--- config.mk ---
export PLATFORM = asap7
export DESIGN_NAME = alu_rr_scheduler
export DESIGN_NICKNAME = d
export VERILOG_FILES = /design/src/rtl/alu_rr_scheduler.sv
export SDC_FILE = /design/constraint.sdc
export NUM_CORES = 1
export LEC_CHECK = 0
export ABC_AREA = 1
export BUFFER_PORTS_ARGS = -buffer_cell BUFx2_ASAP7_75t_R
export CAP_MARGIN = 20
export CELL_PAD_IN_SITES_DETAIL_PLACEMENT = 1
export CELL_PAD_IN_SITES_GLOBAL_PLACEMENT = 1
export CORE_MARGIN = 2
export CORE_UTILIZATION = 37
export CORNER = BC
export CTS_CLUSTER_DIAMETER = 50
export DETAILED_ROUTE_END_ITERATION = 16
export GPL_ROUTABILITY_DRIVEN = 0
export PLACE_DENSITY_LB_ADDON = 0.1
export SYNTH_ARGS = -nofsm -noshare
export SYNTH_HDL_FRONTEND = slang
export SYNTH_SLANG_ARGS = --single-unit
--- constraint.sdc ---
# times in ps, capacitances in fF
create_clock -name clk -period 347 [get_ports clk]
set_input_delay 86.75 -clock clk [delete_from_list [all_inputs] [get_ports clk]]
set_output_delay 86.75 -clock clk [all_outputs]
set_load 1 [all_outputs]
--- src/rtl/alu_rr_scheduler.sv ---
// Round-robin scheduler sharing one combinational ALU among NUM_REQ requesters.
// Registered ALU operands; single tagged valid/ready response port.
module alu_rr_scheduler #(
  parameter int NUM_REQ = 4,
  parameter int WIDTH   = 16,
  parameter int OPW     = 4,
  parameter int IDW     = 2
) (
  input  logic                     clk,
  input  logic                     rst_n,
  input  logic [NUM_REQ-1:0]       req_valid,
  output logic [NUM_REQ-1:0]       req_ready,
  input  logic [NUM_REQ*WIDTH-1:0] req_a,
  input  logic [NUM_REQ*WIDTH-1:0] req_b,
  input  logic [NUM_REQ*OPW-1:0]   req_op,
  output logic [WIDTH-1:0]         alu_a,
  output logic [WIDTH-1:0]         alu_b,
  output logic [OPW-1:0]           alu_op,
  input  logic [WIDTH-1:0]         alu_result,
  output logic                     rsp_valid,
  input  logic                     rsp_ready,
  output logic [WIDTH-1:0]         rsp_data,
  output logic [IDW-1:0]           rsp_id,
  output logic                     busy
);

  typedef enum logic [1:0] {
    IDLE = 2'd0,
    EXEC = 2'd1,
    RESP = 2'd2
  } state_t;

  state_t           state;
  state_t           state_nxt;
  logic [IDW-1:0]   rr_ptr;
  logic [IDW-1:0]   id_reg;
  logic [IDW-1:0]   gnt;
  logic             found;
  logic             take;
  logic [WIDTH-1:0] sel_a;
  logic [WIDTH-1:0] sel_b;
  logic [OPW-1:0]   sel_op;

  // First pass: indices at/after rr_ptr; second pass wraps to the low ones.
  always_comb begin
    found = 1'b0;
    gnt   = '0;
    for (int i = 0; i < NUM_REQ; i++) begin
      if (!found && req_valid[i] && (IDW'(i) >= rr_ptr)) begin
        found = 1'b1;
        gnt   = IDW'(i);
      end
    end
    for (int i = 0; i < NUM_REQ; i++) begin
      if (!found && req_valid[i]) begin
        found = 1'b1;
        gnt   = IDW'(i);
      end
    end
  end

  always_comb begin
    sel_a  = '0;
    sel_b  = '0;
    sel_op = '0;
    for (int i = 0; i < NUM_REQ; i++) begin
      if (gnt == IDW'(i)) begin
        sel_a  = req_a[i*WIDTH +: WIDTH];
        sel_b  = req_b[i*WIDTH +: WIDTH];
        sel_op = req_op[i*OPW +: OPW];
      end
    end
  end

  assign take = (state == IDLE) && found;
  assign busy = (state != IDLE);

  always_ff @(posedge clk or negedge rst_n) begin
    if (!rst_n) state <= IDLE;
    else        state <= state_nxt;
  end

  always_comb begin
    state_nxt = state;
    unique case (state)
      IDLE:    if (found) state_nxt = EXEC;
      EXEC:    state_nxt = RESP;
      RESP:    if (rsp_ready) state_nxt = IDLE;
      default: state_nxt = IDLE;
    endcase
  end

  always_comb begin
    req_ready = '0;
    if (take) req_ready[gnt] = 1'b1;
  end

  always_ff @(posedge clk or negedge rst_n) begin
    if (!rst_n) begin
      rr_ptr <= '0;
      id_reg <= '0;
      alu_a  <= '0;
      alu_b  <= '0;
      alu_op <= '0;
    end else if (take) begin
      rr_ptr <= (gnt == IDW'(NUM_REQ-1)) ? '0 : gnt + 1'b1;
      id_reg <= gnt;
      alu_a  <= sel_a;
      alu_b  <= sel_b;
      alu_op <= sel_op;
    end
  end

  always_ff @(posedge clk or negedge rst_n) begin
    if (!rst_n) begin
      rsp_valid <= 1'b0;
      rsp_data  <= '0;
      rsp_id    <= '0;
    end else if (state == EXEC) begin
      rsp_valid <= 1'b1;
      rsp_data  <= alu_result;
      rsp_id    <= id_reg;
    end else if ((state == RESP) && rsp_ready) begin
      rsp_valid <= 1'b0;
    end
  end

endmodule

After elaboration in Yosys (flattened, before gate mapping)

Index checks and enable logic that the tools add are counted.

Register bits: 61
Bits of input ports: 167
Output and inout port bits: 60
Logic and storage cells: 83

Add/subtract/negate cells: 1
Order comparisons: 5
Equality and inequality tests: 7
Multiplexer cells: 36
Reduce and logical (&&, ||, !) cells: 25

Operator list:

| kind                                                | number |
|---|---|
| 2-to-1 mux 16 bit                                   | 8 |
| 2-to-1 mux 4 bit                                    | 5 |
| 2-to-1 mux 2 bit                                    | 9 |
| logical AND 1 bit                                   | 13 |
| 2-to-1 mux 1 bit                                    | 12 |
| logical NOT 1 bit                                   | 7 |
| equality test 2 bit, second input constant          | 3 |
| one-hot mux 2 bit (3 select lines)                  | 1 |
| equality test 2 x 1 -> 1 bit, second input constant | 2 |
| >= comparator 1 x 2 -> 1 bit, first input constant  | 2 |
| logical NOT 2 bit                                   | 2 |
| != test 2 bit, second input constant                | 2 |
| nonzero test 2 bit                                  | 2 |
| < comparator 2 x 3 -> 1 bit, second input constant  | 1 |
| adder 2 x 1 -> 2 bit, second input constant         | 1 |
| demux 1 bit (select 2 bit)                          | 1 |
| >= comparator 2 x 1 -> 1 bit, second input constant | 1 |
| >= comparator 2 bit, first input constant           | 1 |
| AND reduction 2 bit                                 | 1 |

Depth between registers and ports, before layout

Gate-level depths: netlist of the first run.

Depth in word-level cells: 31
Gate-level depth with buffers: 11
Mapped depth without buffers: 9

Worst setup path after synthesis of the first run

No wires, ideal clock.

Kind: input to output
From: input req_valid[1]
To: output req_ready[3]
Data arrival time: 223.5 ps
Required time: 260.2 ps
Slack: 36.7 ps
Cell stages on the path: 8
Buffers on the path: 3
Cell sequence: BUFx4f > AOI21x1 > INVx1 > NOR3x1 > AOI21x1 > BUFx6f > BUFx3 > AND2x2

Longest elaborated chain between the ends: 27
Elaborated cells on any way between the ends: 36
Classes of those cells: order compare: 2; mux: 17; reduce/logical: 17

RTL lines:

| item                                                                                                     | RTL line | source |
|---|---|---|
| start: declaration                                                                                       | 11       | `input logic [NUM_REQ-1:0] req_valid,` |
| logical AND 1 bit (2 in a row)                                                                           | 49       | `if (!found && req_valid[i] && (IDW'(i) >= rr_ptr)) begin` |
| 2-to-1 mux 1 bit                                                                                         | 49       |  |
| logical NOT 1 bit                                                                                        | 49       |  |
| logical AND 1 bit (2 in a row)                                                                           | 49       |  |
| 2-to-1 mux 1 bit                                                                                         | 49       |  |
| logical NOT 1 bit                                                                                        | 49       |  |
| logical AND 1 bit                                                                                        | 49       |  |
| 2-to-1 mux 1 bit                                                                                         | 49       |  |
| [... 9 more ...]                                                                                         | -        |  |
| logical NOT 1 bit                                                                                        | 55       | `if (!found && req_valid[i]) begin` |
| logical AND 1 bit                                                                                        | 55       |  |
| 2-to-1 mux 2 bit                                                                                         | 55       |  |
| < comparator 2 x 3 -> 1 bit (implied by the code) / >= comparator 2 x 1 -> 1 bit (equally long branches) | 95       | `if (take) req_ready[gnt] = 1'b1;` |
| logical AND 1 bit (implied by the code)                                                                  | 95       |  |
| 2-to-1 mux 1 bit (implied by the code)                                                                   | 95       |  |
| demux 1 bit (select 2 bit)                                                                               | 95       |  |
| 2-to-1 mux 4 bit (*)                                                                                     | 95       |  |
| end: declaration                                                                                         | 12       | `output logic [NUM_REQ-1:0] req_ready,` |

Every way passes the cells marked *; elsewhere a longest branch is shown, timed or not.

Worst setup path after layout of the first run

From: register rr_ptr[1]
To: output req_ready[2]

Longest elaborated chain between the ends: 31
Elaborated cells on any way between the ends: 42
Classes of those cells: order compare: 5; mux: 18; reduce/logical: 19

RTL lines:

| item                                                                                                     | RTL line | source |
|---|---|---|
| start: declaration                                                                                       | 35       | `logic [IDW-1:0] rr_ptr;` |
| start signal: assignment                                                                                 | 106      | `rr_ptr <= (gnt == IDW'(NUM_REQ-1)) ? '0 : gnt + 1'b1;` |
| >= comparator 1 x 2 -> 1 bit                                                                             | 49       |  |
| logical AND 1 bit                                                                                        | 49       |  |
| 2-to-1 mux 1 bit                                                                                         | 49       |  |
| logical NOT 1 bit                                                                                        | 49       |  |
| logical AND 1 bit (2 in a row)                                                                           | 49       |  |
| 2-to-1 mux 1 bit                                                                                         | 49       |  |
| logical NOT 1 bit                                                                                        | 49       |  |
| logical AND 1 bit (2 in a row)                                                                           | 49       |  |
| [... 13 more ...]                                                                                        | -        |  |
| logical NOT 1 bit                                                                                        | 55       |  |
| logical AND 1 bit                                                                                        | 55       |  |
| 2-to-1 mux 2 bit                                                                                         | 55       |  |
| < comparator 2 x 3 -> 1 bit (implied by the code) / >= comparator 2 x 1 -> 1 bit (equally long branches) | 95       |  |
| logical AND 1 bit (implied by the code)                                                                  | 95       |  |
| 2-to-1 mux 1 bit (implied by the code)                                                                   | 95       |  |
| demux 1 bit (select 2 bit)                                                                               | 95       |  |
| 2-to-1 mux 4 bit (*)                                                                                     | 95       |  |

Marked as above.

==> impl_metrics.json, run 1 <==
{
  "placementRows": 50,
  "ys_types": 20,
  "syn2layout_area_growth_pct": 32.3,
  "fill_cells": 1451,
  "stdcell_area_sq_um": 91.8,
  "core_sq_um": 184,
  "crit_arrival_ps": 238,
  "path_class": "register to output pin",
  "fin_cells": 977,
  "layout_commonest_cell": "BUFx2",
  "drtAntennaViolNets": 0,
  "p_leak_nw": 43.5,
  "vias": 5733,
  "finalHoldViolCount": 0,
  "hold_ws_ps": 41.4,
  "grt_overflow": 0,
  "syn_area_per_cell_sq_um": 0.117,
  "drive_gt1_share_pct": 30.3,
  "cts_sinks": 61,
  "grt_pass1_wl_um": 3220,
  "rr_worst_depth": 10,
  "drv_cap": 0,
  "final_nets": 1039,
  "mostFrequentLayoutCells": "BUFx2, INVx1, NOR2x1",
  "fin_skew_ps": 2.12,
  "cts_htree_levels": 3,
  "netlist_instances": 594,
  "start_kind": "register",
  "hold_class": "register to register",
  "p_per_area_mw_per_mm2": 22800,
  "grt_max_degree": 67,
  "synth_seq_cells": 61,
  "drt-total-wl_um": 2090,
  "finalMaxSlewViolations": 0,
  "period_needed_ps": 325,
  "setup-violations-final": 0,
  "min-delay-start": "rsp_valid",
  "critPathLaunch": "rr_ptr[1]",
  "worstPathRequired_ps": 260,
  "cp-end-kind": "output pin",
  "rsz0062_at_grt": "false",
  "worstSkewPairLatency_ps": 46,
  "io_buffers": 226,
  "die_y_um": 17.7,
  "ios": 227,
  "cts_buffers": 9,
  "path_clk_slew_ps": 15,
  "synth_warnings": 1,
  "reg2reg_from": "rr_ptr[1]",
  "fp.dieW_um": 17.7,
  "clock_path_buffers": 2,
  "drtIter0Drc": 38,
  "grt_pass1_vias": 6026,
  "endpoint": "req_ready[2]",
  "start_util_pct": 37.8,
  "n_antenna_cell": 0,
  "syn-cell-area_sq_um": 69.4,
  "dp.cells": 961,
  "critPathMaxFanout": 6,
  "largest_registers": "alu_a: 16 flops, alu_b: 16 flops, rsp_data: 16 flops",
  "ir_drop_uv": 8210,
  "routed_via_density": 5.87,
  "cts-root-buf": "BUFx4",
  "dp_hpwl_um": 1730,
  "timing.setup.tns_ps": 0,
  "status": "finished, final reports clean",
  "drt-wirelength-per-cell_um": 2.14,
  "slew_headroom_pct": 60.0,
  "cts_hold_buf": 0,
  "r2r_end": "alu_op[1]",
  "drt-pass1-iter-count": 4,
  "die_area_sq_um": 313,
  "dpl_cell_area_sq_um": 89.6,
  "worstMarginPinSlew_ps": 128,
  "regToRegSetupSlack_ps": 78,
  "fin_crit_sh_pct": 93.6,
  "synth_seq_area_share_pct": 33.3,
  "cts_tree": "built",
  "max_freq_mhz": 3080,
  "cts_resized": 0,
  "grt_usage_pct": 8.12,
  "cts_setup_buffers": 0,
  "drc": 0
}
metrics by stage:
stage,util [%],power (mW),setup WS (ps)
2_1_floorplan,-,1.57,36.7
3_3_place_gp,48.8,1.85,37.7
3_5_place_dp,48.8,1.87,32.3
4_1_cts,50.0,2.12,20.6
5_1_grt,50.0,2.20,10.5
6_report,50.0,2.10,22.1
worst max-delay path, stage by stage, from the launching register on:
cell	delay [ps]
DFFASRHQNx1	61
OAI21x1	24
NAND2x1	16
NOR3x1	16
AOI21x1	20
NAND2x1	22
NOR2x1	14
BUFx2	18
area by class of cell:
| class | instances | area, sq um | area share (%) |
|---|---|---|---|
| Clock inverter | 1 | 0.0875 | 0.0953 |
| Sequential cell | 61 | 23.1 | 25.2 |
| Inverter | 138 | 6.05 | 6.59 |
| Multi-Input combinational cell | 362 | 37.1 | 40.5 |
| Clock buffer | 15 | 2.04 | 2.22 |
| Timing Repair Buffer | 239 | 17.7 | 19.3 |
| Tap cell | 100 | 2.92 | 3.18 |
| Tie cell | 61 | 2.67 | 2.91 |
synthesized netlist by cell type, drive strengths merged:
cell	count	area, sq um
NOR3	37	5.93
AND3	18	1.69
AO21	19	1.66
AND2	4	0.350
OA21	1	0.102
DFFASRHQN	61	23.1
OAI21	3	0.350
AOI21	80	9.33
TIEHI	1	0.0437
NOR2	117	10.3
BUF	32	3.08
NAND2	83	7.38
INV	138	6.05
power by group:
group	leakage, nW	internal (mW)	switching, mW
logic	34.5	0.494	0.816
clock network	1.78	0.151	0.102
registers	7.24	0.481	0.0530
cell families after synthesis:
family / count (synthesis) / synth area share, %
and+or+nand+nor: 259 / 37.0
AOI/OAI and AO/OA: 103 / 16.5
buffers and inverters: 170 / 13.2
DFF: 61 / 33.3
other: 1 / 0.0630
how the worst min path moves through the flow:
stage	end	slack [ps]	depth (start not counted)
finish	rsp_valid	41	1
global route	rsp_valid	42	1
CTS	rsp_valid	41	1
detailed placement	rsp_valid	41	1
global placement	rsp_valid	39	1
floorplan	rsp_valid	38	1
layer usage:
metal | vias up | GRT usage (%) | part of all wire (%) | routed length (um)
M7 | - | 0 | 0 | 0
M6 | 0 | 0 | 0 | 0
M5 | 2 | 6.13 | 12 | 253
M4 | 155 | 5.25 | 13 | 263
M3 | 359 | 14.8 | 43 | 893
M2 | 2950 | 14.3 | 33 | 680
M1 | 2267 | - | - | -
No activity file was read; power rests on OpenSTA's default activity.
==> run 2, diff against run 1 <==
--- a/config.mk
+++ b/config.mk
@@ -10,9 +10,11 @@
 export CAP_MARGIN = 20
 export CELL_PAD_IN_SITES_DETAIL_PLACEMENT = 1
 export CELL_PAD_IN_SITES_GLOBAL_PLACEMENT = 1
+export CORE_ASPECT_RATIO = 2
 export CORE_MARGIN = 2
 export CORE_UTILIZATION = 37
 export CORNER = BC
+export CTS_BUF_LIST = BUFx16f_ASAP7_75t_R
 export CTS_CLUSTER_DIAMETER = 50
 export DETAILED_ROUTE_END_ITERATION = 16
 export GPL_ROUTABILITY_DRIVEN = 0
==> run 2 against run 1 <==
  * Clock skew increased by 0.42 ps
  * Core utilization increased by 1.3 points
  * Sequential power about the same
  * Register-to-register slack got worse by 9 ps
  * Worst setup slack about the same
  * Clock-buffer cell count decreased by 6
  * Largest cell class unchanged
==> impl_metrics.json, run 2 (synthesis results as in run 1) <==
{
  "dp_hpwl_um": 1800,
  "gr-usage-m2_pct": 13.9,
  "grt_usage_pct": 8.32,
  "drt-total-wl_um": 2190,
  "r2r_end": "alu_b[12]",
  "top_usage_layer": "M3",
  "fin_crit_sh_pct": 93.6,
  "grt_max_degree": 68,
  "mostFrequentLayoutCells": "BUFx2, INVx1, NOR2x1",
  "regToRegSetupSlack_ps": 69,
  "core_sq_um": 184,
  "die_area_sq_um": 320,
  "fin_skew_ps": 2.55,
  "cts_buffers": 9,
  "reg2reg_from": "rr_ptr[1]",
  "max_freq_mhz": 3080,
  "rr_worst_depth": 9,
  "cts_hold_buf": 0,
  "placementRows": 71,
  "ios": 227,
  "slew_headroom_pct": 54.5,
  "period_needed_ps": 325,
  "ir_drop_uv": 8490,
  "grt_pass1_vias": 6009,
  "hold_class": "register to register",
  "drt-wirelength-per-cell_um": 2.15,
  "path_clk_slew_ps": 8,
  "cts_sinks": 61,
  "critPathMaxFanout": 5,
  "worstSkewPairLatency_ps": 37,
  "grt_pass1_wl_um": 3310,
  "syn2layout_area_growth_pct": 36.2,
  "p_leak_nw": 45.3,
  "timing.setup.tns_ps": 0,
  "cts_resized": 0,
  "use_m3_pct": 16.6,
  "clock_path_buffers": 2,
  "hold_depth": 1,
  "grt_use_m4_pct": 5.62,
  "total_power_mw": 2.25,
  "io_buffers": 226,
  "fill_cells": 1461,
  "cts-root-buf": "BUFx16f",
  "start_util_pct": 37.7,
  "routed_via_density": 5.57,
  "path_class": "input port to output pin",
  "vias": 5666,
  "final_nets": 1038,
  "rsz0062_at_grt": "false",
  "min-delay-start": "id_reg[1]",
  "finalHoldViolCount": 0,
  "die_y_um": 23.4,
  "worstPathRequired_ps": 260,
  "drtAntennaViolNets": 0,
  "start_kind": "input port",
  "drt-pass1-iter-count": 4,
  "cts_tree": "built",
  "drc": 0,
  "drv_cap": 0,
  "cp-end-kind": "output pin",
  "largest_registers": "alu_a: 16 flops, alu_b: 16 flops, rsp_data: 16 flops",
  "drtIter0Drc": 59,
  "crit_arrival_ps": 238,
  "post-route-util_pct": 51.3,
  "layout_commonest_cell": "BUFx2",
  "worstHoldEndpoint": "id_reg[1]",
  "finalMaxSlewViolations": 0,
  "cts_setup_buffers": 0,
  "cts_htree_levels": 3,
  "p_per_area_mw_per_mm2": 23800,
  "setup-violations-final": 0,
  "fp.dieW_um": 13.7,
  "n_antenna_cell": 0,
  "grt_overflow": 0,
  "drive_gt1_share_pct": 30.3,
  "worstMarginPinSlew_ps": 146,
  "status": "finished, final reports clean"
}
-- run 2: cell types whose count changed in the layout (fill, tap and decap cells not counted) --
cell     before  now
INVx5         0    2
BUFx2       227  226
BUFx4         9    0
BUFx12        3    0
INVx4         1    3
BUFx8         2    0
INVx2         1    2
INVx3         0    1
BUFx6f        2    6
BUFx16f       0    9
BUFx3        11    6
-- run 2: per-stage QoR --
stage          std cells  worst slack (ps)  area (sq um)  hold WS (ps)
2_1_floorplan        654              36.7          72.0          38.1
3_3_place_gp        1002              25.5          91.0          39.5
3_5_place_dp        1002              21.9          91.0          40.6
4_1_cts             1018              19.6          94.5          40.8
5_1_grt             1018              13.3          94.5          41.5
6_report            1018              22.1          94.5          40.1
-- run 2: routing by layer --
| layer | vias to the layer above | wire length, um |
|---|---|---|
| M1 | 2265 | - |
| M7 | - | 0 |
| M4 | 134 | 295 |
| M3 | 345 | 1010 |
| M6 | 0 | 0 |
| M2 | 2920 | 681 |
| M5 | 2 | 207 |
-- run 2: cell type report --
type | count | area [sq um] | share of cell area [%]
clock buffer | 9 | 2.89 | 3.06
clock inverter | 7 | 0.598 | 0.633
inverter | 138 | 6.05 | 6.40
multi-input combinational | 362 | 37.1 | 39.3
sequential | 61 | 23.1 | 24.5
tap | 142 | 4.14 | 4.38
tie | 61 | 2.67 | 2.82
timing repair buffer | 238 | 17.9 | 18.9
-- run 2: worst max path at each step --
stage	endpoint	slack [ps]	from	cells past startpoint
2_1_floorplan	req_ready[3]	37	req_valid[1]	8
3_3_place_gp	req_ready[2]	26	req_valid[2]	9
3_5_place_dp	req_ready[2]	22	req_valid[2]	9
4_1_cts	req_ready[2]	20	rr_ptr[1]	8
5_1_grt	req_ready[2]	13	rr_ptr[1]	8
6_report	req_ready[2]	22	req_valid[2]	9
-- run 2: where the power goes --
group          total, mW  internal, mW  switching, mW
clock network      0.390         0.247          0.143
registers          0.536         0.484         0.0523
logic               1.32         0.499          0.820
total               2.25          1.23           1.02
-- run 2: worst max-delay path: stages --
cell and delay, ps:
BUFx2 14, OAI21x1 15, NAND2x1 19, NOR3x1 16, AOI21x1 26, INVx1 12
NAND2x1 15, NOR2x1 14, BUFx2 18
==> run 3, diff against run 2 <==
--- a/config.mk
+++ b/config.mk
@@ -5,14 +5,13 @@
 export SDC_FILE = /design/constraint.sdc
 export NUM_CORES = 1
 export LEC_CHECK = 0
-export ABC_AREA = 1
 export BUFFER_PORTS_ARGS = -buffer_cell BUFx2_ASAP7_75t_R
 export CAP_MARGIN = 20
 export CELL_PAD_IN_SITES_DETAIL_PLACEMENT = 1
 export CELL_PAD_IN_SITES_GLOBAL_PLACEMENT = 1
 export CORE_ASPECT_RATIO = 2
 export CORE_MARGIN = 2
-export CORE_UTILIZATION = 37
+export CORE_UTILIZATION = 35
 export CORNER = BC
 export CTS_BUF_LIST = BUFx16f_ASAP7_75t_R
 export CTS_CLUSTER_DIAMETER = 50
==> run 3 against run 2 <==
  * Final cell count decreased by 16%
  * Critical path depth decreased by 3
  * Clock-buffer cell count unchanged
  * Sequential share of layout area increased by 4.1 points
  * Largest cell class unchanged
  * Fmax increased by 4.7%
  * Hold slack got worse by 1.5 ps
  * Core utilization decreased by 0.53 points
==> impl_metrics.json, run 3 <==
{
  "status": "finished, final reports clean",
  "clock_path_buffers": 2,
  "reg2reg_from": "rr_ptr[1]",
  "critPathMaxFanout": 10,
  "cts_tree": "built",
  "regToRegSetupSlack_ps": 95,
  "synth.area.top_cells": "DFFASRHQNx1, INVx1, OA222x2",
  "synth.most_common_cell": "INVx1",
  "p_leak_nw": 35.2,
  "hold_class": "register to register",
  "cts_setup_buffers": 0,
  "period_needed_ps": 310,
  "io_buffers": 226,
  "ios": 227,
  "preCtsSetupSlack_ps": 38.1,
  "r2r_end": "alu_op[1]",
  "multi_input_area_sq_um": 23.5,
  "synth_seq_cells": 61,
  "final_nets": 892,
  "hold_depth": 1,
  "synth_top_area_share_pct": 40.5,
  "dp_hpwl_um": 1590,
  "drtIter0Drc": 81,
  "p_per_area_mw_per_mm2": 24300,
  "p_int_mw": 1.21,
  "fin_ws_ps": 36.7,
  "die_area_sq_um": 287,
  "cts_buffers": 9,
  "grt_pass1_wl_um": 2770,
  "fin_crit_sh_pct": 89.4,
  "clkPwrFrac_pct": 18.2,
  "fill_cells": 1239,
  "netlist_instances": 450,
  "core_sq_um": 160,
  "synth_common_cells": "INVx1, DFFASRHQNx1, AOI22x1, AOI21x1, OA222x2",
  "start_kind": "register",
  "synth_warnings": 1,
  "ir_drop_uv": 6390,
  "mostFrequentLayoutCells": "BUFx2, INVx1, DFFASRHQNx1, TIEHIx1, AOI22x1",
  "finalHoldViolCount": 0,
  "ys_types": 27,
  "largest_registers": "alu_a: 16 flops, alu_b: 16 flops, rsp_data: 16 flops",
  "cts-root-buf": "BUFx16f",
  "cp-end-kind": "output pin",
  "drc": 0,
  "setup-violations-final": 0,
  "path_clk_slew_ps": 8,
  "grt_overflow": 0,
  "slew_headroom_pct": 54.8,
  "rsz0062_at_grt": "false",
  "cts_hold_buf": 0,
  "fp.dieW_um": 13.0,
  "drv_cap": 0,
  "worstSkewPairLatency_ps": 38,
  "finalMaxSlewViolations": 0,
  "grt_max_degree": 43,
  "crit_arrival_ps": 224,
  "die_y_um": 22.1,
  "power_frac_seq_pct": 30.6,
  "drt-wirelength-per-cell_um": 2.17,
  "cts_htree_levels": 3,
  "layout_commonest_cell": "BUFx2",
  "fin_skew_ps": 3.55,
  "vias": 5038,
  "cts_sinks": 61,
  "critPathLaunch": "rr_ptr[1]",
  "drtAntennaViolNets": 0,
  "regArea_sq_um": 23.1,
  "placementRows": 66,
  "n_antenna_cell": 0,
  "timing.setup.tns_ps": 0,
  "worstPathRequired_ps": 260,
  "syn-cell-area_sq_um": 57.1,
  "path_class": "register to output pin",
  "syn_area_per_cell_sq_um": 0.127,
  "async_reset_ff_share_pct": 100,
  "routed_via_density": 5.86,
  "syn2layout_area_growth_pct": 42.0,
  "start_util_pct": 35.7,
  "cts_resized": 0,
  "yosysTopAreaCell": "DFFASRHQNx1",
  "grt_usage_pct": 7.79,
  "drt-pass1-iter-count": 4,
  "rr_worst_depth": 6,
  "worstMarginPinSlew_ps": 145,
  "switching_power_mw": 0.765,
  "max_freq_mhz": 3220,
  "pwr-share-comb_pct": 51.2,
  "drive_gt1_share_pct": 41.9,
  "synth_seq_area_share_pct": 40.5,
  "endpoint": "req_ready[1]",
  "grt_pass1_vias": 5162,
  "min-delay-start": "alu_a[7]",
  "netSwitchingFraction_pct": 38.8,
  "drt-total-wl_um": 1860,
  "ys.flop_type": "DFFASRHQNx1"
}
==> run 3: cell types whose count changed in the layout (fill, tap and decap cells not counted), sizes merged, moves of 10 or more <==
cell / change
AOI22: +37
OA21: +10
AOI21: -44
NAND2: -80
INV: +32
AND3: -16
NOR2: -95
OA222: +36
NOR3: -37
==> run 3: area by class of cell <==
| class | instances | area share [%] |
|---|---|---|
| tie cells | 61 | 3.29 |
| inverters | 172 | 9.33 |
| well taps | 132 | 4.75 |
| repair buffers | 233 | 21.2 |
| clock buffers | 9 | 3.56 |
| flip-flops and latches | 61 | 28.5 |
| clock inverters | 5 | 0.342 |
| multi-input cells | 187 | 29.0 |
==> run 3: worst min-delay path by stage <==
stage,slack [ps],to
after detailed placement,38,alu_b[7]
final,39,alu_a[7]
after floorplan,37,alu_a[0]
after global placement,38,alu_a[8]
after CTS,39,alu_a[1]
after global routing,40,alu_a[7]
==> run 3: cells by family after synthesis <==
group | count (synthesis) | synth area share [%]
simple gates | 38 | 6.44
compound gates | 149 | 34.8
flops | 61 | 40.5
buf+inv | 201 | 18.2
other cells | 1 | 0.0766
==> run 3: per-layer routing <==
layer  global-route usage [%]  wire, um
M2                       11.8       516
M3                       15.0       837
M4                       6.23       287
M5                       5.66       220
M6                          0         0
M7                          0         0
==> run 3: worst max-delay path, cell delays in order (launching register included) <==
cell	delay [ps]
DFFASRHQNx1	69
AND2x4	29
AO21x1	16
AO221x1	24
OR2x2	22
NOR2x1	8
BUFx2	14
==> run 3: through the flow <==
step	cells	total power [mW]	utilization [%]	instance area [sq um]	hold slack, ps
after floorplan	510	1.37	-	59.7	37.2
after global placement	846	1.62	48.8	77.9	38.2
after detailed placement	846	1.63	48.8	77.9	38.4
after CTS	860	1.99	50.7	81.1	38.8
after global routing	860	2.06	50.7	81.1	39.8
final	860	1.97	50.7	81.1	38.7
==> run 3: power by group through the flow <==
stage / logic, mW / clock network, mW / registers, mW
2_1_floorplan: 0.783 / 0 / 0.586
3_3_place_gp: 1.01 / 0 / 0.604
3_5_place_dp: 1.02 / 0 / 0.608
4_1_cts: 1.03 / 0.363 / 0.605
5_1_grt: 1.07 / 0.373 / 0.613
6_report: 1.01 / 0.360 / 0.603
